File: src/rtl/alu_issue_ctrl.sv
// Request/response front end for the combinational ALU: registers operands onto the ALU,
// captures its result one cycle later, screens illegal opcodes and counts completed responses.
module alu_issue_ctrl #(
  parameter int unsigned XLEN  = 32,
  parameter int unsigned TAG_W = 4,
  parameter int unsigned CNT_W = 16
) (
  input  logic             clk,
  input  logic             rst_n,
  input  logic             req_valid,
  output logic             req_ready,
  input  logic [XLEN-1:0]  req_a,
  input  logic [XLEN-1:0]  req_b,
  input  logic [2:0]       req_op,
  input  logic [TAG_W-1:0] req_tag,
  output logic [XLEN-1:0]  alu_a,
  output logic [XLEN-1:0]  alu_b,
  output logic [2:0]       alu_control,
  input  logic [XLEN-1:0]  alu_result,
  input  logic             alu_zero,
  output logic             rsp_valid,
  input  logic             rsp_ready,
  output logic [XLEN-1:0]  rsp_result,
  output logic             rsp_zero,
  output logic             rsp_err,
  output logic [TAG_W-1:0] rsp_tag,
  output logic [CNT_W-1:0] op_count
);

  typedef enum logic [1:0] {
    IDLE = 2'b00,
    EXEC = 2'b01,
    RESP = 2'b10
  } state_t;

  state_t           state_q, state_d;
  logic [XLEN-1:0]  a_q, b_q, res_q;
  logic [2:0]       ctl_q;
  logic [TAG_W-1:0] tag_q;
  logic             zero_q, err_q;
  logic [CNT_W-1:0] cnt_q;
  logic             accept, rsp_fire, op_legal;

  assign accept   = req_valid & req_ready;
  assign rsp_fire = rsp_valid & rsp_ready;

  always_comb begin
    op_legal = 1'b0;
    case (ctl_q)
      3'b000, 3'b001, 3'b010, 3'b110: op_legal = 1'b1;
      default:                        op_legal = 1'b0;
    endcase
  end

  always_ff @(posedge clk or negedge rst_n) begin
    if (!rst_n) begin
      state_q <= IDLE;
    end else begin
      state_q <= state_d;
    end
  end

  // The unused encoding falls into the default arm and returns to IDLE.
  always_comb begin
    state_d = IDLE;
    case (state_q)
      IDLE:    state_d = accept ? EXEC : IDLE;
      EXEC:    state_d = RESP;
      RESP:    state_d = rsp_fire ? IDLE : RESP;
      default: state_d = IDLE;
    endcase
  end

  // req_ready is gated by rst_n so nothing is offered while reset is held.
  always_comb begin
    req_ready = 1'b0;
    rsp_valid = 1'b0;
    case (state_q)
      IDLE:    req_ready = rst_n;
      RESP:    rsp_valid = 1'b1;
      default: ;
    endcase
  end

  always_ff @(posedge clk or negedge rst_n) begin
    if (!rst_n) begin
      a_q    <= '0;
      b_q    <= '0;
      ctl_q  <= '0;
      tag_q  <= '0;
      res_q  <= '0;
      zero_q <= 1'b0;
      err_q  <= 1'b0;
      cnt_q  <= '0;
    end else begin
      if (state_q == IDLE && accept) begin
        a_q   <= req_a;
        b_q   <= req_b;
        ctl_q <= req_op;
        tag_q <= req_tag;
      end
      if (state_q == EXEC) begin
        if (op_legal) begin
          res_q  <= alu_result;
          zero_q <= alu_zero;
          err_q  <= 1'b0;
        end else begin
          res_q  <= '0;
          zero_q <= 1'b0;
          err_q  <= 1'b1;
        end
      end
      if (rsp_fire && cnt_q != '1) begin
        cnt_q <= cnt_q + CNT_W'(1);
      end
    end
  end

  assign alu_a       = a_q;
  assign alu_b       = b_q;
  assign alu_control = ctl_q;
  assign rsp_result  = res_q;
  assign rsp_zero    = zero_q;
  assign rsp_err     = err_q;
  assign rsp_tag     = tag_q;
  assign op_count    = cnt_q;

endmodule

File: config.mk
export PLATFORM = ihp-sg13g2
export DESIGN_NAME = alu_issue_ctrl
export DESIGN_NICKNAME = d
export VERILOG_FILES = /design/src/rtl/alu_issue_ctrl.sv
export SDC_FILE = /design/constraint.sdc
export NUM_CORES = 1
export LEC_CHECK = 0
export ABC_AREA = 1
export BUFFER_PORTS_ARGS = -buffer_cell sg13g2_buf_2
export CELL_PAD_IN_SITES_DETAIL_PLACEMENT = 1
export CELL_PAD_IN_SITES_GLOBAL_PLACEMENT = 1
export CORE_MARGIN = 20
export CORE_UTILIZATION = 35
export DETAILED_ROUTE_END_ITERATION = 10
export PLACE_DENSITY = 0.74
export SETUP_SLACK_MARGIN = 0.15
export SYNTH_ARGS = -nofsm -noshare
export SYNTH_HDL_FRONTEND = slang
export SYNTH_SLANG_ARGS = --single-unit
export TNS_END_PERCENT = 10
File: constraint.sdc
create_clock -name clk -period 1.65 [get_ports clk]
set_clock_uncertainty 0.2 [all_clocks]
set_input_delay 0.4125 -clock clk [delete_from_list [all_inputs] [get_ports clk]]
set_output_delay 0.4125 -clock clk [all_outputs]
set_load 0.01 [all_outputs]
# After elaboration in Yosys (flattened, before gate mapping)
# Index checks and enable logic that the tools add are counted.
# word_totals
register_bits	123
output_inout_bits	123
# op_classes
addsub	1
eq_ne	6
n_mux	9
n_bitwise	2
n_reduce_logical	5
# ops
op	n
32-bit 2-to-1 mux	1
16-bit by 1-bit adder with 16-bit output (second input constant)	1
16-bit inequality test (second input constant)	1
1-bit 2-to-1 mux	6
2-bit one-hot mux with 3 select lines	1
4-bit OR reduction	1
3-bit by 1-bit == test with 1-bit output (second input constant)	1
3-bit by 2-bit == test with 1-bit output (second input constant)	1
3-bit == test (second input constant)	1
3-bit logical NOT	1
1-bit AND	2
2-bit by 1-bit == test with 1-bit output (second input constant)	1
2-bit == test (second input constant)	1
1-bit logical AND	2
2-bit logical NOT	1
2-bit 2-to-1 mux	1

# Longest topological paths before layout
# Gate-level depths: netlist of the first run.
# logic_depth
word_depth	5
depth_mapped	11

# Worst setup path after synthesis of the first run
# No wires, ideal clock.
# synth_path
path_type	reg2reg
start	register cnt_q[0] (netlist: op_count[0])
end	register cnt_q[4] (netlist: op_count[4])
setup_ns	0.118
arrival_ns	1.463
t_required_ns	1.332
slack_ns	-0.132
stages_incl_launch_ff	12
synth_period_minus_slack_ns	1.782
cell_sequence	dfrbpq_1 -> nand2_2 -> nor3_2 -> nand4_1 -> nor3_2 -> nand4_1 -> nor3_2 -> nand3_1 -> buf_4 -> nand2_2 -> nand2_1 -> nand2_1
# synth_between
elab_chain_len	2
# synth_rtl
element	line_no	source
from (decl)	41	logic [CNT_W-1:0] cnt_q;
from (signal assigned)	114	cnt_q <= cnt_q + CNT_W'(1);
branches (longest 2 deep; another with 16-bit by 1-bit adder with 16-bit output)	-	
# Parallel ways; which one is timed is not known.
# A chain may end at the register's enable or synchronous reset.

# Worst setup path in the final report of the first run
# layout_path
start	register cnt_q[1] (netlist: op_count[1])
end	register cnt_q[8] (netlist: op_count[8])
# Same word-level chain as after synthesis.

==> impl_metrics.xml, run 1 <==
<?xml version="1.0" encoding="UTF-8"?>
<metrics>
  <group name="die">
    <metric name="design.die.area" unit="sq um">40290</metric>
    <metric name="placementRows" unit="">41</metric>
    <metric name="die_height" unit="microns">200.7</metric>
    <metric name="initial_utilization" unit="%">36.39</metric>
    <metric name="well_taps" unit="">0</metric>
    <metric name="core_area" unit="sq um">24850</metric>
    <metric name="chipWidth" unit="microns">200.7</metric>
    <metric name="ios" unit="">231</metric>
  </group>
  <group name="synthesis">
    <metric name="main_combinational_cell_family_by_area_after_synthesis" unit="">multiplexers</metric>
    <metric name="synthDominantAreaCellType" unit="">dfrbpq_1</metric>
    <metric name="synth_nets" unit="">525</metric>
    <metric name="seq_area_frac_synth" unit="%">66.65</metric>
    <metric name="synth.avg_cell_area" unit="sq um">21.68</metric>
    <metric name="synth.top_cells.by_area" unit="">dfrbpq_1, mux2_1, nand2_1</metric>
    <metric name="synth_top_area_share" unit="%">66.65</metric>
    <metric name="synth_xor_area_share" unit="%">0.9633</metric>
    <metric name="postSynthRegisterBits" unit="">123</metric>
    <metric name="synth_ff_type" unit="">dfrbpq_1</metric>
    <metric name="synth_warnings" unit="">1</metric>
    <metric name="post_synth_instance_area" unit="sq um">9041</metric>
    <metric name="synth_simple_gate_area_share" unit="%">9.733</metric>
    <metric name="synth-compound-area-share" unit="%">4.014</metric>
    <metric name="synthCells" unit="">417</metric>
    <metric name="synth_cell_type_count" unit="">20</metric>
    <metric name="synthMostInstantiatedCell" unit="">dfrbpq_1</metric>
    <metric name="synth_commonest_cells" unit="">dfrbpq_1, mux2_1, nand2_1</metric>
    <metric name="yosys-mux-area-fraction" unit="%">14.05</metric>
  </group>
  <group name="layout">
    <metric name="finalCoreUtilization" unit="%">54.07</metric>
    <metric name="syn_to_final_growth" unit="%">48.60</metric>
    <metric name="finalNonFillerCells" unit="">776</metric>
    <metric name="layout.filler_cells" unit="">1588</metric>
    <metric name="diodes" unit="">0</metric>
    <metric name="final_net_count" unit="">881</metric>
    <metric name="layout-drive-gt1-share" unit="%">41.24</metric>
  </group>
  <group name="global_route">
    <metric name="global_route_wire_length_before_repair" unit="microns">35060</metric>
    <metric name="antenna_violations_before_repair" unit="">0</metric>
    <metric name="grt_overflow_total" unit="">0</metric>
    <metric name="vias_in_the_first_global_route" unit="">4637</metric>
    <metric name="grt_util_all_layers" unit="%">7.949</metric>
    <metric name="largest_net_degree_at_the_start_of_global_routing" unit="">17</metric>
  </group>
  <group name="route">
    <metric name="drt_first_iter_violations" unit="">159</metric>
    <metric name="dr_vias_cell" unit="">5.456</metric>
    <metric name="ant_nets" unit="">0</metric>
    <metric name="vias" unit="">4234</metric>
    <metric name="drc" unit="">0</metric>
    <metric name="postRouteWirelength" unit="microns">24800</metric>
    <metric name="routed_wire_length_per_instance" unit="microns">31.96</metric>
    <metric name="drtPass1Iterations" unit="">4</metric>
  </group>
  <group name="hold_path">
    <metric name="timing.hold.worst.class" unit="">input pin to flop</metric>
  </group>
  <group name="clocking">
    <metric name="clock_sink_count" unit="">123</metric>
    <metric name="tritoncts" unit="">built</metric>
    <metric name="clock_path_buffers" unit="">3</metric>
    <metric name="clock_tree.root_cell" unit="">buf_8</metric>
    <metric name="cts-buffers-inserted" unit="">49</metric>
    <metric name="clkLatencyLatePin" unit="ns">0.36</metric>
    <metric name="clock_tree.htree_level_count" unit="">5</metric>
    <metric name="clk_pin_slew_worst_paths" unit="ns">0.02</metric>
  </group>
  <group name="sta">
    <metric name="tightest_slew" unit="ns">0.2570</metric>
    <metric name="count_of_endpoints_failing_setup_in_the_final_report" unit="">16</metric>
    <metric name="timing.setup.tns" unit="ns">-2.332</metric>
    <metric name="hold_violations" unit="">0</metric>
    <metric name="period_share" unit="%">112.9</metric>
    <metric name="slew_headroom" unit="%">89.75</metric>
    <metric name="fanout_violations" unit="">1</metric>
    <metric name="fmaxAchievable" unit="MHz">537.0</metric>
    <metric name="finalWorstSetupSlack" unit="ns">-0.2123</metric>
    <metric name="fin_crit_period" unit="ns">1.862</metric>
    <metric name="maxSlewViolCount" unit="">0</metric>
    <metric name="grt_setup_unrepaired" unit="">true</metric>
  </group>
  <group name="power_and_ir_drop">
    <metric name="cell_leakage_power" unit="nW">750.0</metric>
    <metric name="power_per_cell_area" unit="nW/um^2">826.9</metric>
    <metric name="vdd.ir_drop.worst" unit="uV">16840</metric>
    <metric name="fin_total_pwr" unit="mW">11.11</metric>
  </group>
  <group name="setup_path">
    <metric name="crit_required" unit="ns">1.70</metric>
    <metric name="crit_path_start_kind" unit="">flop</metric>
    <metric name="critPathArrivalTime" unit="ns">1.91</metric>
    <metric name="timing.critical_path.fanout_max" unit="">2</metric>
    <metric name="setup.worst_path.end_class" unit="">flop</metric>
    <metric name="timing_worst_setup_path_type" unit="">flop to flop</metric>
  </group>
  <group name="outcome">
    <metric name="outcome" unit="">finished, violations left</metric>
    <metric name="failed_checks" unit="">fanout limit, setup timing</metric>
  </group>
  <group name="run">
    <metric name="max_cap_violations" unit="">0</metric>
  </group>
  <group name="placed_design">
    <metric name="hpwl" unit="microns">18980</metric>
    <metric name="numPortBuffers" unit="">230</metric>
    <metric name="detailedPlace.worstSlack" unit="ns">-0.1563</metric>
    <metric name="finalWeightedCongestion" unit="">0.5749</metric>
    <metric name="dp_cells" unit="">697</metric>
  </group>
</metrics>
-- final cells by class --
class	count	area [sq um]	area share [%]
flip-flops and latches	123	6029	44.88
repair buffers	322	2914	21.69
multi-input cells	225	2676	19.92
clock buffers	49	1504	11.20
inverters	52	284.9	2.120
clock inverters	5	27.22	0.2026
-- final timing paths --
path	startpoint	endpoint	slack [ns]	cells past startpoint
min in group asynchronous	rst_n	alu_a[13]	0.38	3
min reg2reg	rsp_result[15]	rsp_result[15]	0.10	2
max	op_count[1]	op_count[8]	-0.21	15
max in group asynchronous	rst_n	rsp_result[18]	0.44	4
min	alu_result[9]	rsp_result[9]	0.02	3
max reg2reg	op_count[1]	op_count[8]	-0.21	15
-- worst max-delay path, stage by stage (launching register included) --
cell and delay [ns]:
dfrbpq_2 0.19, nand2_2 0.06, nor3_2 0.12, nand4_1 0.18
buf_1 0.11, buf_1 0.07, buf_1 0.07, buf_1 0.07
buf_1 0.07, buf_1 0.07, buf_1 0.07, buf_2 0.09
o21ai_1 0.12, and2_1 0.12, nand3_1 0.08, nand2_1 0.05
-- stage by stage --
step                hold slack (ns)  instance area (sq um)
global placement            0.08002                  11520
global route               0.001477                  13440
finish                      0.01952                  13440
floorplan                   0.09507                   9041
detailed placement          0.08977                  11520
CTS                       0.0008475                  13250
-- timing repair --
action,in CTS,in global routing
pin swaps,1,5
endpoints found under the hold margin,5,5
hold buffers,5,5
endpoints found under the setup margin,17,53
resized for setup,10,20
setup buffers,11,4
-- flip-flops by register name (all words and copies together), names as in the netlist, 2 cells and up --
signal,cells
alu_a,32
rsp_result,32
state_q,2
alu_control,3
op_count,16
alu_b,32
rsp_tag,4
-- power breakdown --
part           internal (mW)  switching (mW)
clock network           2.88            1.13
logic                  0.890           0.826
registers               5.10           0.280
total                   8.87            2.24
-- layout by cell type (no fill, tap or decap) --
cell type / instances
buf_2: 238
dfrbpq_1: 121
mux2_1: 70
buf_1: 69
inv_1: 56
nand2_1: 52
o21ai_1: 36
buf_8: 35
nand2_2: 20
nand3_1: 16
buf_16: 16
dlygate4sd3_1: 10
nor2_1: 6
nor3_1: 4
nor3_2: 4
a21oi_1: 4
xnor2_1: 3
xor2_1: 3
buf_4: 3
nand4_1: 2
nor2b_1: 2
dfrbpq_2: 2
nor2b_2: 1
inv_2: 1
and2_1: 1
or2_1: 1
-- layer usage --
metal	up-vias	wire length, microns	global-route usage, %
Metal1	2183	-	-
Metal5	-	0	0
Metal3	51	10640	12.31
Metal2	2000	13770	20.23
Metal4	0	396	0.1222
-- cell families after synthesis --
group | count (synthesis)
compound gates | 40
xor+xnor | 6
buf+inv | 69
flops | 123
mux | 70
simple gates | 109
(Power assumes the default switching activity.)
==> inputs of run 2 (changes only) <==
PLACE_DENSITY = 0.71   (was 0.74)
clock period = 1.75 ns   (was 1.65 ns; I/O delays follow)
==> run 2 against run 1 <==
Against the previous run: the run ends with fanout limit unresolved; critical path type unchanged; sequential cell count unchanged; largest cell class unchanged; core utilization fell by 0.81 points; sequential power decreased by 5.9%; power down 5.9%; combinational power decreased by 6%; global-route usage down 0.056 points; non-clock buffer count is 21 lower.
==> impl_metrics.xml, run 2 (synthesis results as in run 1) <==
<?xml version="1.0" encoding="UTF-8"?>
<metrics>
  <group name="sta">
    <metric name="period_share" unit="%">98.91</metric>
    <metric name="hold_violations" unit="">0</metric>
    <metric name="fanout_violations" unit="">1</metric>
    <metric name="grt_setup_unrepaired" unit="">true</metric>
    <metric name="finalWorstSetupSlack" unit="ns">0.01909</metric>
    <metric name="count_of_endpoints_failing_setup_in_the_final_report" unit="">0</metric>
    <metric name="tightest_slew" unit="ns">0.2483</metric>
    <metric name="maxSlewViolCount" unit="">0</metric>
    <metric name="fmaxAchievable" unit="MHz">577.7</metric>
    <metric name="fin_crit_period" unit="ns">1.731</metric>
    <metric name="slew_headroom" unit="%">90.10</metric>
  </group>
  <group name="die">
    <metric name="design.die.area" unit="sq um">40290</metric>
    <metric name="well_taps" unit="">0</metric>
    <metric name="initial_utilization" unit="%">36.39</metric>
    <metric name="core_area" unit="sq um">24850</metric>
    <metric name="placementRows" unit="">41</metric>
    <metric name="ios" unit="">231</metric>
    <metric name="chipWidth" unit="microns">200.7</metric>
    <metric name="die_height" unit="microns">200.7</metric>
  </group>
  <group name="route">
    <metric name="drc" unit="">0</metric>
    <metric name="drt_first_iter_violations" unit="">127</metric>
    <metric name="ant_nets" unit="">0</metric>
    <metric name="postRouteWirelength" unit="microns">24300</metric>
    <metric name="dr_vias_cell" unit="">5.358</metric>
    <metric name="vias" unit="">4045</metric>
    <metric name="routed_wire_length_per_instance" unit="microns">32.18</metric>
    <metric name="drtPass1Iterations" unit="">4</metric>
  </group>
  <group name="power_and_ir_drop">
    <metric name="vdd.ir_drop.worst" unit="uV">6432</metric>
    <metric name="power_per_cell_area" unit="nW/um^2">790.3</metric>
    <metric name="fin_total_pwr" unit="mW">10.46</metric>
    <metric name="cell_leakage_power" unit="nW">768.5</metric>
  </group>
  <group name="layout">
    <metric name="diodes" unit="">0</metric>
    <metric name="layout.cell_area.non_filler" unit="sq um">13230</metric>
    <metric name="syn_to_final_growth" unit="%">46.38</metric>
    <metric name="final_common_cell" unit="">buf_2</metric>
    <metric name="layout-drive-gt1-share" unit="%">42.65</metric>
    <metric name="final_cell_mix" unit="">buf_2, dfrbpq_1, mux2_1</metric>
    <metric name="final_net_count" unit="">860</metric>
  </group>
  <group name="run">
    <metric name="max_cap_violations" unit="">0</metric>
  </group>
  <group name="global_route">
    <metric name="grt_util_all_layers" unit="%">7.892</metric>
    <metric name="grt_overflow_total" unit="">0</metric>
    <metric name="global_route_wire_length_before_repair" unit="microns">34630</metric>
    <metric name="largest_net_degree_at_the_start_of_global_routing" unit="">17</metric>
    <metric name="antenna_violations_before_repair" unit="">0</metric>
    <metric name="vias_in_the_first_global_route" unit="">4549</metric>
  </group>
  <group name="setup_path">
    <metric name="r2r_end" unit="">op_count[8]</metric>
    <metric name="reg2reg_from" unit="">op_count[1]</metric>
    <metric name="critPathLaunch" unit="">op_count[1]</metric>
    <metric name="crit_path_start_kind" unit="">flop</metric>
    <metric name="setup.worst_path.end_class" unit="">flop</metric>
    <metric name="crit_end" unit="">op_count[8]</metric>
    <metric name="r2r_setup_slack" unit="ns">0.02</metric>
    <metric name="crit_required" unit="ns">1.80</metric>
    <metric name="r2r_cells" unit="">12</metric>
    <metric name="critPathArrivalTime" unit="ns">1.78</metric>
    <metric name="timing.critical_path.fanout_max" unit="">6</metric>
    <metric name="timing_worst_setup_path_type" unit="">flop to flop</metric>
  </group>
  <group name="clocking">
    <metric name="clock_tree.root_cell" unit="">buf_8</metric>
    <metric name="cts-buffers-inserted" unit="">49</metric>
    <metric name="tritoncts" unit="">built</metric>
    <metric name="clk_pin_slew_worst_paths" unit="ns">0.02</metric>
    <metric name="clock_path_buffers" unit="">3</metric>
    <metric name="clock_sink_count" unit="">123</metric>
    <metric name="clock_tree.htree_level_count" unit="">5</metric>
    <metric name="clkLatencyLatePin" unit="ns">0.37</metric>
  </group>
  <group name="placed_design">
    <metric name="numPortBuffers" unit="">230</metric>
    <metric name="placedInstanceArea" unit="sq um">11510</metric>
    <metric name="finalWeightedCongestion" unit="">0.5473</metric>
    <metric name="hpwl" unit="microns">19030</metric>
    <metric name="detailedPlace.worstSlack" unit="ns">0.03033</metric>
  </group>
  <group name="hold_path">
    <metric name="timing.hold.worst.class" unit="">input pin to flop</metric>
  </group>
  <group name="outcome">
    <metric name="outcome" unit="">finished, violations left</metric>
    <metric name="failed_checks" unit="">fanout limit</metric>
  </group>
</metrics>
[run 2: cell count changes in the layout (fill, tap and decap cells not counted), sizes merged]
| cell | delta |
|---|---|
| buf | -13 |
| dlygate4sd3 | -8 |
[run 2: cell type report]
class	count	area (sq um)
inverters	52	283.0
clock buffers	49	1504
repair buffers	301	2718
multi-input cells	225	2673
fillers	1572	11610
flip-flops and latches	123	6029
clock inverters	5	27.22
[run 2: worst min-delay path by stage]
stage | from | end | slack [ns] | depth (start not counted)
final | rsp_ready | state_q[1] | 0.03 | 2
after global routing | alu_result[2] | rsp_result[2] | 0.004 | 3
after CTS | alu_result[9] | rsp_result[9] | 0.003 | 3
after detailed placement | rsp_result[17] | rsp_result[17] | 0.09 | 2
after global placement | rsp_err | rsp_err | 0.08 | 2
after floorplan | rsp_err | rsp_err | 0.1 | 2
[run 2: per-layer routing]
metal   global-route usage (%)  part of all wire, %  up-vias  wire, microns
Metal1                       -                    -     2135              -
Metal2                   20.23                   57     1882          13840
Metal3                   12.21                   42       28          10190
Metal4                       0                  1.1        0            270
Metal5                       0                    0        -              0
[run 2: metrics by stage]
stage / utilization, % / instances / setup TNS, ns / hold slack [ns]
after detailed placement: 46.34 / 692 / 0 / 0.08948
after global placement: 46.34 / 692 / 0 / 0.08172
after global routing: 53.26 / 755 / -2.096 / 0.003912
final: 53.26 / 755 / 0 / 0.02897
after floorplan: - / 417 / -0.2804 / 0.09507
after CTS: 52.53 / 747 / 0 / 0.002945
[run 2: worst max-delay path, cell delays in order (launching register included)]
cell      delay (ns)
dfrbpq_2        0.18
nand2_2         0.07
nor3_2          0.13
nand4_1         0.16
nor3_2          0.13
nand4_1         0.16
nor3_2          0.14
nand3_1         0.10
buf_4           0.11
nand2_2         0.06
buf_8           0.10
nand2_1         0.05
nand2_1         0.03
[run 2: power by group]
group,internal (mW),switching [mW],total [mW]
clock,2.71,1.07,3.78
combinational,0.836,0.778,1.61
sequential,4.81,0.254,5.06
total,8.36,2.10,10.5
[run 2: what timing repair did]
action                                  CTS  global route
endpoints found under the hold margin     0             2
hold buffers                              0             2
gates resized for setup                   0            23
pin swaps                                 0             4
endpoints found under the setup margin   15            19
setup buffers                             1             6
==> inputs of run 3 (changes only) <==
CORE_MARGIN = not set   (was 20)
REMOVE_ABC_BUFFERS = 1   (was not set)
==> run 3 against run 2 <==
Against the previous run: the flow still finishes with violations (fanout limit); count of clock-buffer cells in the layout is the same; cell area grew 1.0%; sequential cell count is the same; sequential power is essentially flat; register-to-register slack gained 0.05 ns; power grew 0.35%; global-route usage grew 0.23 points; combinational power is essentially flat; critical endpoint is now op_count[5]; highest routed layer unchanged.
==> impl_metrics.xml, run 3 (synthesis results as in run 1) <==
<?xml version="1.0" encoding="UTF-8"?>
<metrics>
  <group name="route">
    <metric name="drtPass1Iterations" unit="">4</metric>
    <metric name="vias" unit="">4112</metric>
    <metric name="drc" unit="">0</metric>
    <metric name="routed_wire_length_per_instance" unit="microns">30.97</metric>
    <metric name="ant_nets" unit="">0</metric>
    <metric name="dr_vias_cell" unit="">5.389</metric>
    <metric name="postRouteWirelength" unit="microns">23630</metric>
    <metric name="drt_first_iter_violations" unit="">152</metric>
  </group>
  <group name="clocking">
    <metric name="cts-buffers-inserted" unit="">49</metric>
    <metric name="tritoncts" unit="">built</metric>
    <metric name="clock_tree.root_cell" unit="">buf_8</metric>
    <metric name="clock_tree.htree_level_count" unit="">5</metric>
    <metric name="clk_pin_slew_worst_paths" unit="ns">0.02</metric>
    <metric name="ctsHoldBuffers" unit="">0</metric>
    <metric name="clkLatencyLatePin" unit="ns">0.36</metric>
    <metric name="clock_path_buffers" unit="">3</metric>
    <metric name="clock_sink_count" unit="">123</metric>
  </group>
  <group name="power_and_ir_drop">
    <metric name="fin_total_pwr" unit="mW">10.50</metric>
    <metric name="cell_leakage_power" unit="nW">794.9</metric>
    <metric name="vdd.ir_drop.worst" unit="uV">4398</metric>
    <metric name="power_per_cell_area" unit="nW/um^2">784.9</metric>
  </group>
  <group name="sta">
    <metric name="maxSlewViolCount" unit="">0</metric>
    <metric name="tightest_slew" unit="ns">0.2579</metric>
    <metric name="slew_headroom" unit="%">89.71</metric>
    <metric name="period_share" unit="%">95.86</metric>
    <metric name="grt_setup_unrepaired" unit="">true</metric>
    <metric name="hold_violations" unit="">0</metric>
    <metric name="timing.setup.tns" unit="ns">0</metric>
    <metric name="fanout_violations" unit="">1</metric>
    <metric name="timing.hold.ws" unit="ns">0.04241</metric>
    <metric name="fin_crit_period" unit="ns">1.678</metric>
    <metric name="fmaxAchievable" unit="MHz">596.1</metric>
    <metric name="count_of_endpoints_failing_setup_in_the_final_report" unit="">0</metric>
  </group>
  <group name="layout">
    <metric name="layout.filler_cells" unit="">1634</metric>
    <metric name="final_net_count" unit="">868</metric>
    <metric name="diodes" unit="">0</metric>
    <metric name="finalNonFillerCells" unit="">763</metric>
    <metric name="final_common_cell" unit="">buf_2</metric>
    <metric name="syn_to_final_growth" unit="%">47.90</metric>
    <metric name="layout.cell_area.non_filler" unit="sq um">13370</metric>
    <metric name="area.sequential" unit="sq um">6027</metric>
    <metric name="layout-drive-gt1-share" unit="%">42.46</metric>
    <metric name="multi_input_area" unit="sq um">2651</metric>
    <metric name="final_cell_mix" unit="">buf_2, dfrbpq_1, mux2_1</metric>
  </group>
  <group name="outcome">
    <metric name="outcome" unit="">finished, violations left</metric>
    <metric name="failed_checks" unit="">fanout limit</metric>
  </group>
  <group name="die">
    <metric name="die_height" unit="microns">195.7</metric>
    <metric name="ios" unit="">231</metric>
    <metric name="initial_utilization" unit="%">35.52</metric>
    <metric name="design.die.area" unit="sq um">38310</metric>
    <metric name="well_taps" unit="">0</metric>
    <metric name="placementRows" unit="">42</metric>
    <metric name="chipWidth" unit="microns">195.7</metric>
    <metric name="core_area" unit="sq um">25450</metric>
  </group>
  <group name="placed_design">
    <metric name="dp_cells" unit="">699</metric>
    <metric name="placedInstanceArea" unit="sq um">11670</metric>
    <metric name="finalWeightedCongestion" unit="">0.6067</metric>
    <metric name="hpwl" unit="microns">18830</metric>
    <metric name="numPortBuffers" unit="">230</metric>
  </group>
  <group name="setup_path">
    <metric name="timing.critical_path.fanout_max" unit="">4</metric>
    <metric name="critPathArrivalTime" unit="ns">1.72</metric>
    <metric name="crit_required" unit="ns">1.79</metric>
    <metric name="setup.worst_path.end_class" unit="">flop</metric>
    <metric name="timing_worst_setup_path_type" unit="">flop to flop</metric>
    <metric name="crit_path_start_kind" unit="">flop</metric>
  </group>
  <group name="global_route">
    <metric name="vias_in_the_first_global_route" unit="">4631</metric>
    <metric name="grt_overflow_total" unit="">0</metric>
    <metric name="antenna_violations_before_repair" unit="">0</metric>
    <metric name="global_route_wire_length_before_repair" unit="microns">34690</metric>
    <metric name="grt_util_all_layers" unit="%">8.121</metric>
    <metric name="largest_net_degree_at_the_start_of_global_routing" unit="">17</metric>
  </group>
  <group name="run">
    <metric name="max_cap_violations" unit="">0</metric>
  </group>
  <group name="hold_path">
    <metric name="timing.hold.worst.class" unit="">input pin to flop</metric>
  </group>
</metrics>
run 3: metal layers:
layer   GRT usage (%)  up-vias  wire (microns)
Metal1              -     2158               -
Metal2          19.63     1915           12330
Metal3          13.49       39           11010
Metal4              0        0             289
Metal5              0        -               0
run 3: path summary, 6_finish.rpt:
path | start | end | slack (ns) | cells past startpoint
hold reg to reg | rsp_err | rsp_err | 0.09 | 2
setup / recovery | op_count[3] | op_count[5] | 0.07 | 14
hold / removal | alu_result[11] | rsp_result[11] | 0.04 | 3
min in group asynchronous | rst_n | alu_a[31] | 0.20 | 2
setup reg to reg | op_count[3] | op_count[5] | 0.07 | 14
max in group asynchronous | rst_n | op_count[1] | 0.56 | 4
run 3: where the power goes:
group	switching [mW]	internal, mW	total, mW
sequential	0.281	4.81	5.09
clock	1.08	2.71	3.79
combinational	0.756	0.856	1.61
run 3: final cells by class:
type	instances	area share, %
sequential	123	45.07
timing repair buffer	309	21.52
multi-input combinational	225	19.82
clock buffer	49	11.25
inverter	52	2.130
clock inverter	5	0.2035
run 3: per-stage QoR:
step                setup WS [ns]  util, %
global placement        -0.002494    45.84
global route             -0.02589    52.54
CTS                      0.005574    52.29
floorplan                  -1.144        -
finish                    0.07248    52.54
detailed placement       -0.04284    45.84
run 3: worst max-delay path, stage by stage (launching register included):
cell and delay, ns:
dfrbpq_1 0.19, inv_2 0.04, nor3_2 0.10, nand4_1 0.10, buf_2 0.11, nor3_2 0.09
nand4_1 0.10, buf_2 0.11, nor3_2 0.07, nand3_1 0.10, buf_2 0.11, nand2_2 0.06
buf_8 0.09, nand2_2 0.05, nand2_2 0.03
run 3: timing repair:
item,CTS,global route
setup buffers,6,4
pin swaps,5,5
resized for setup,14,9
setup endpoints to repair,16,16
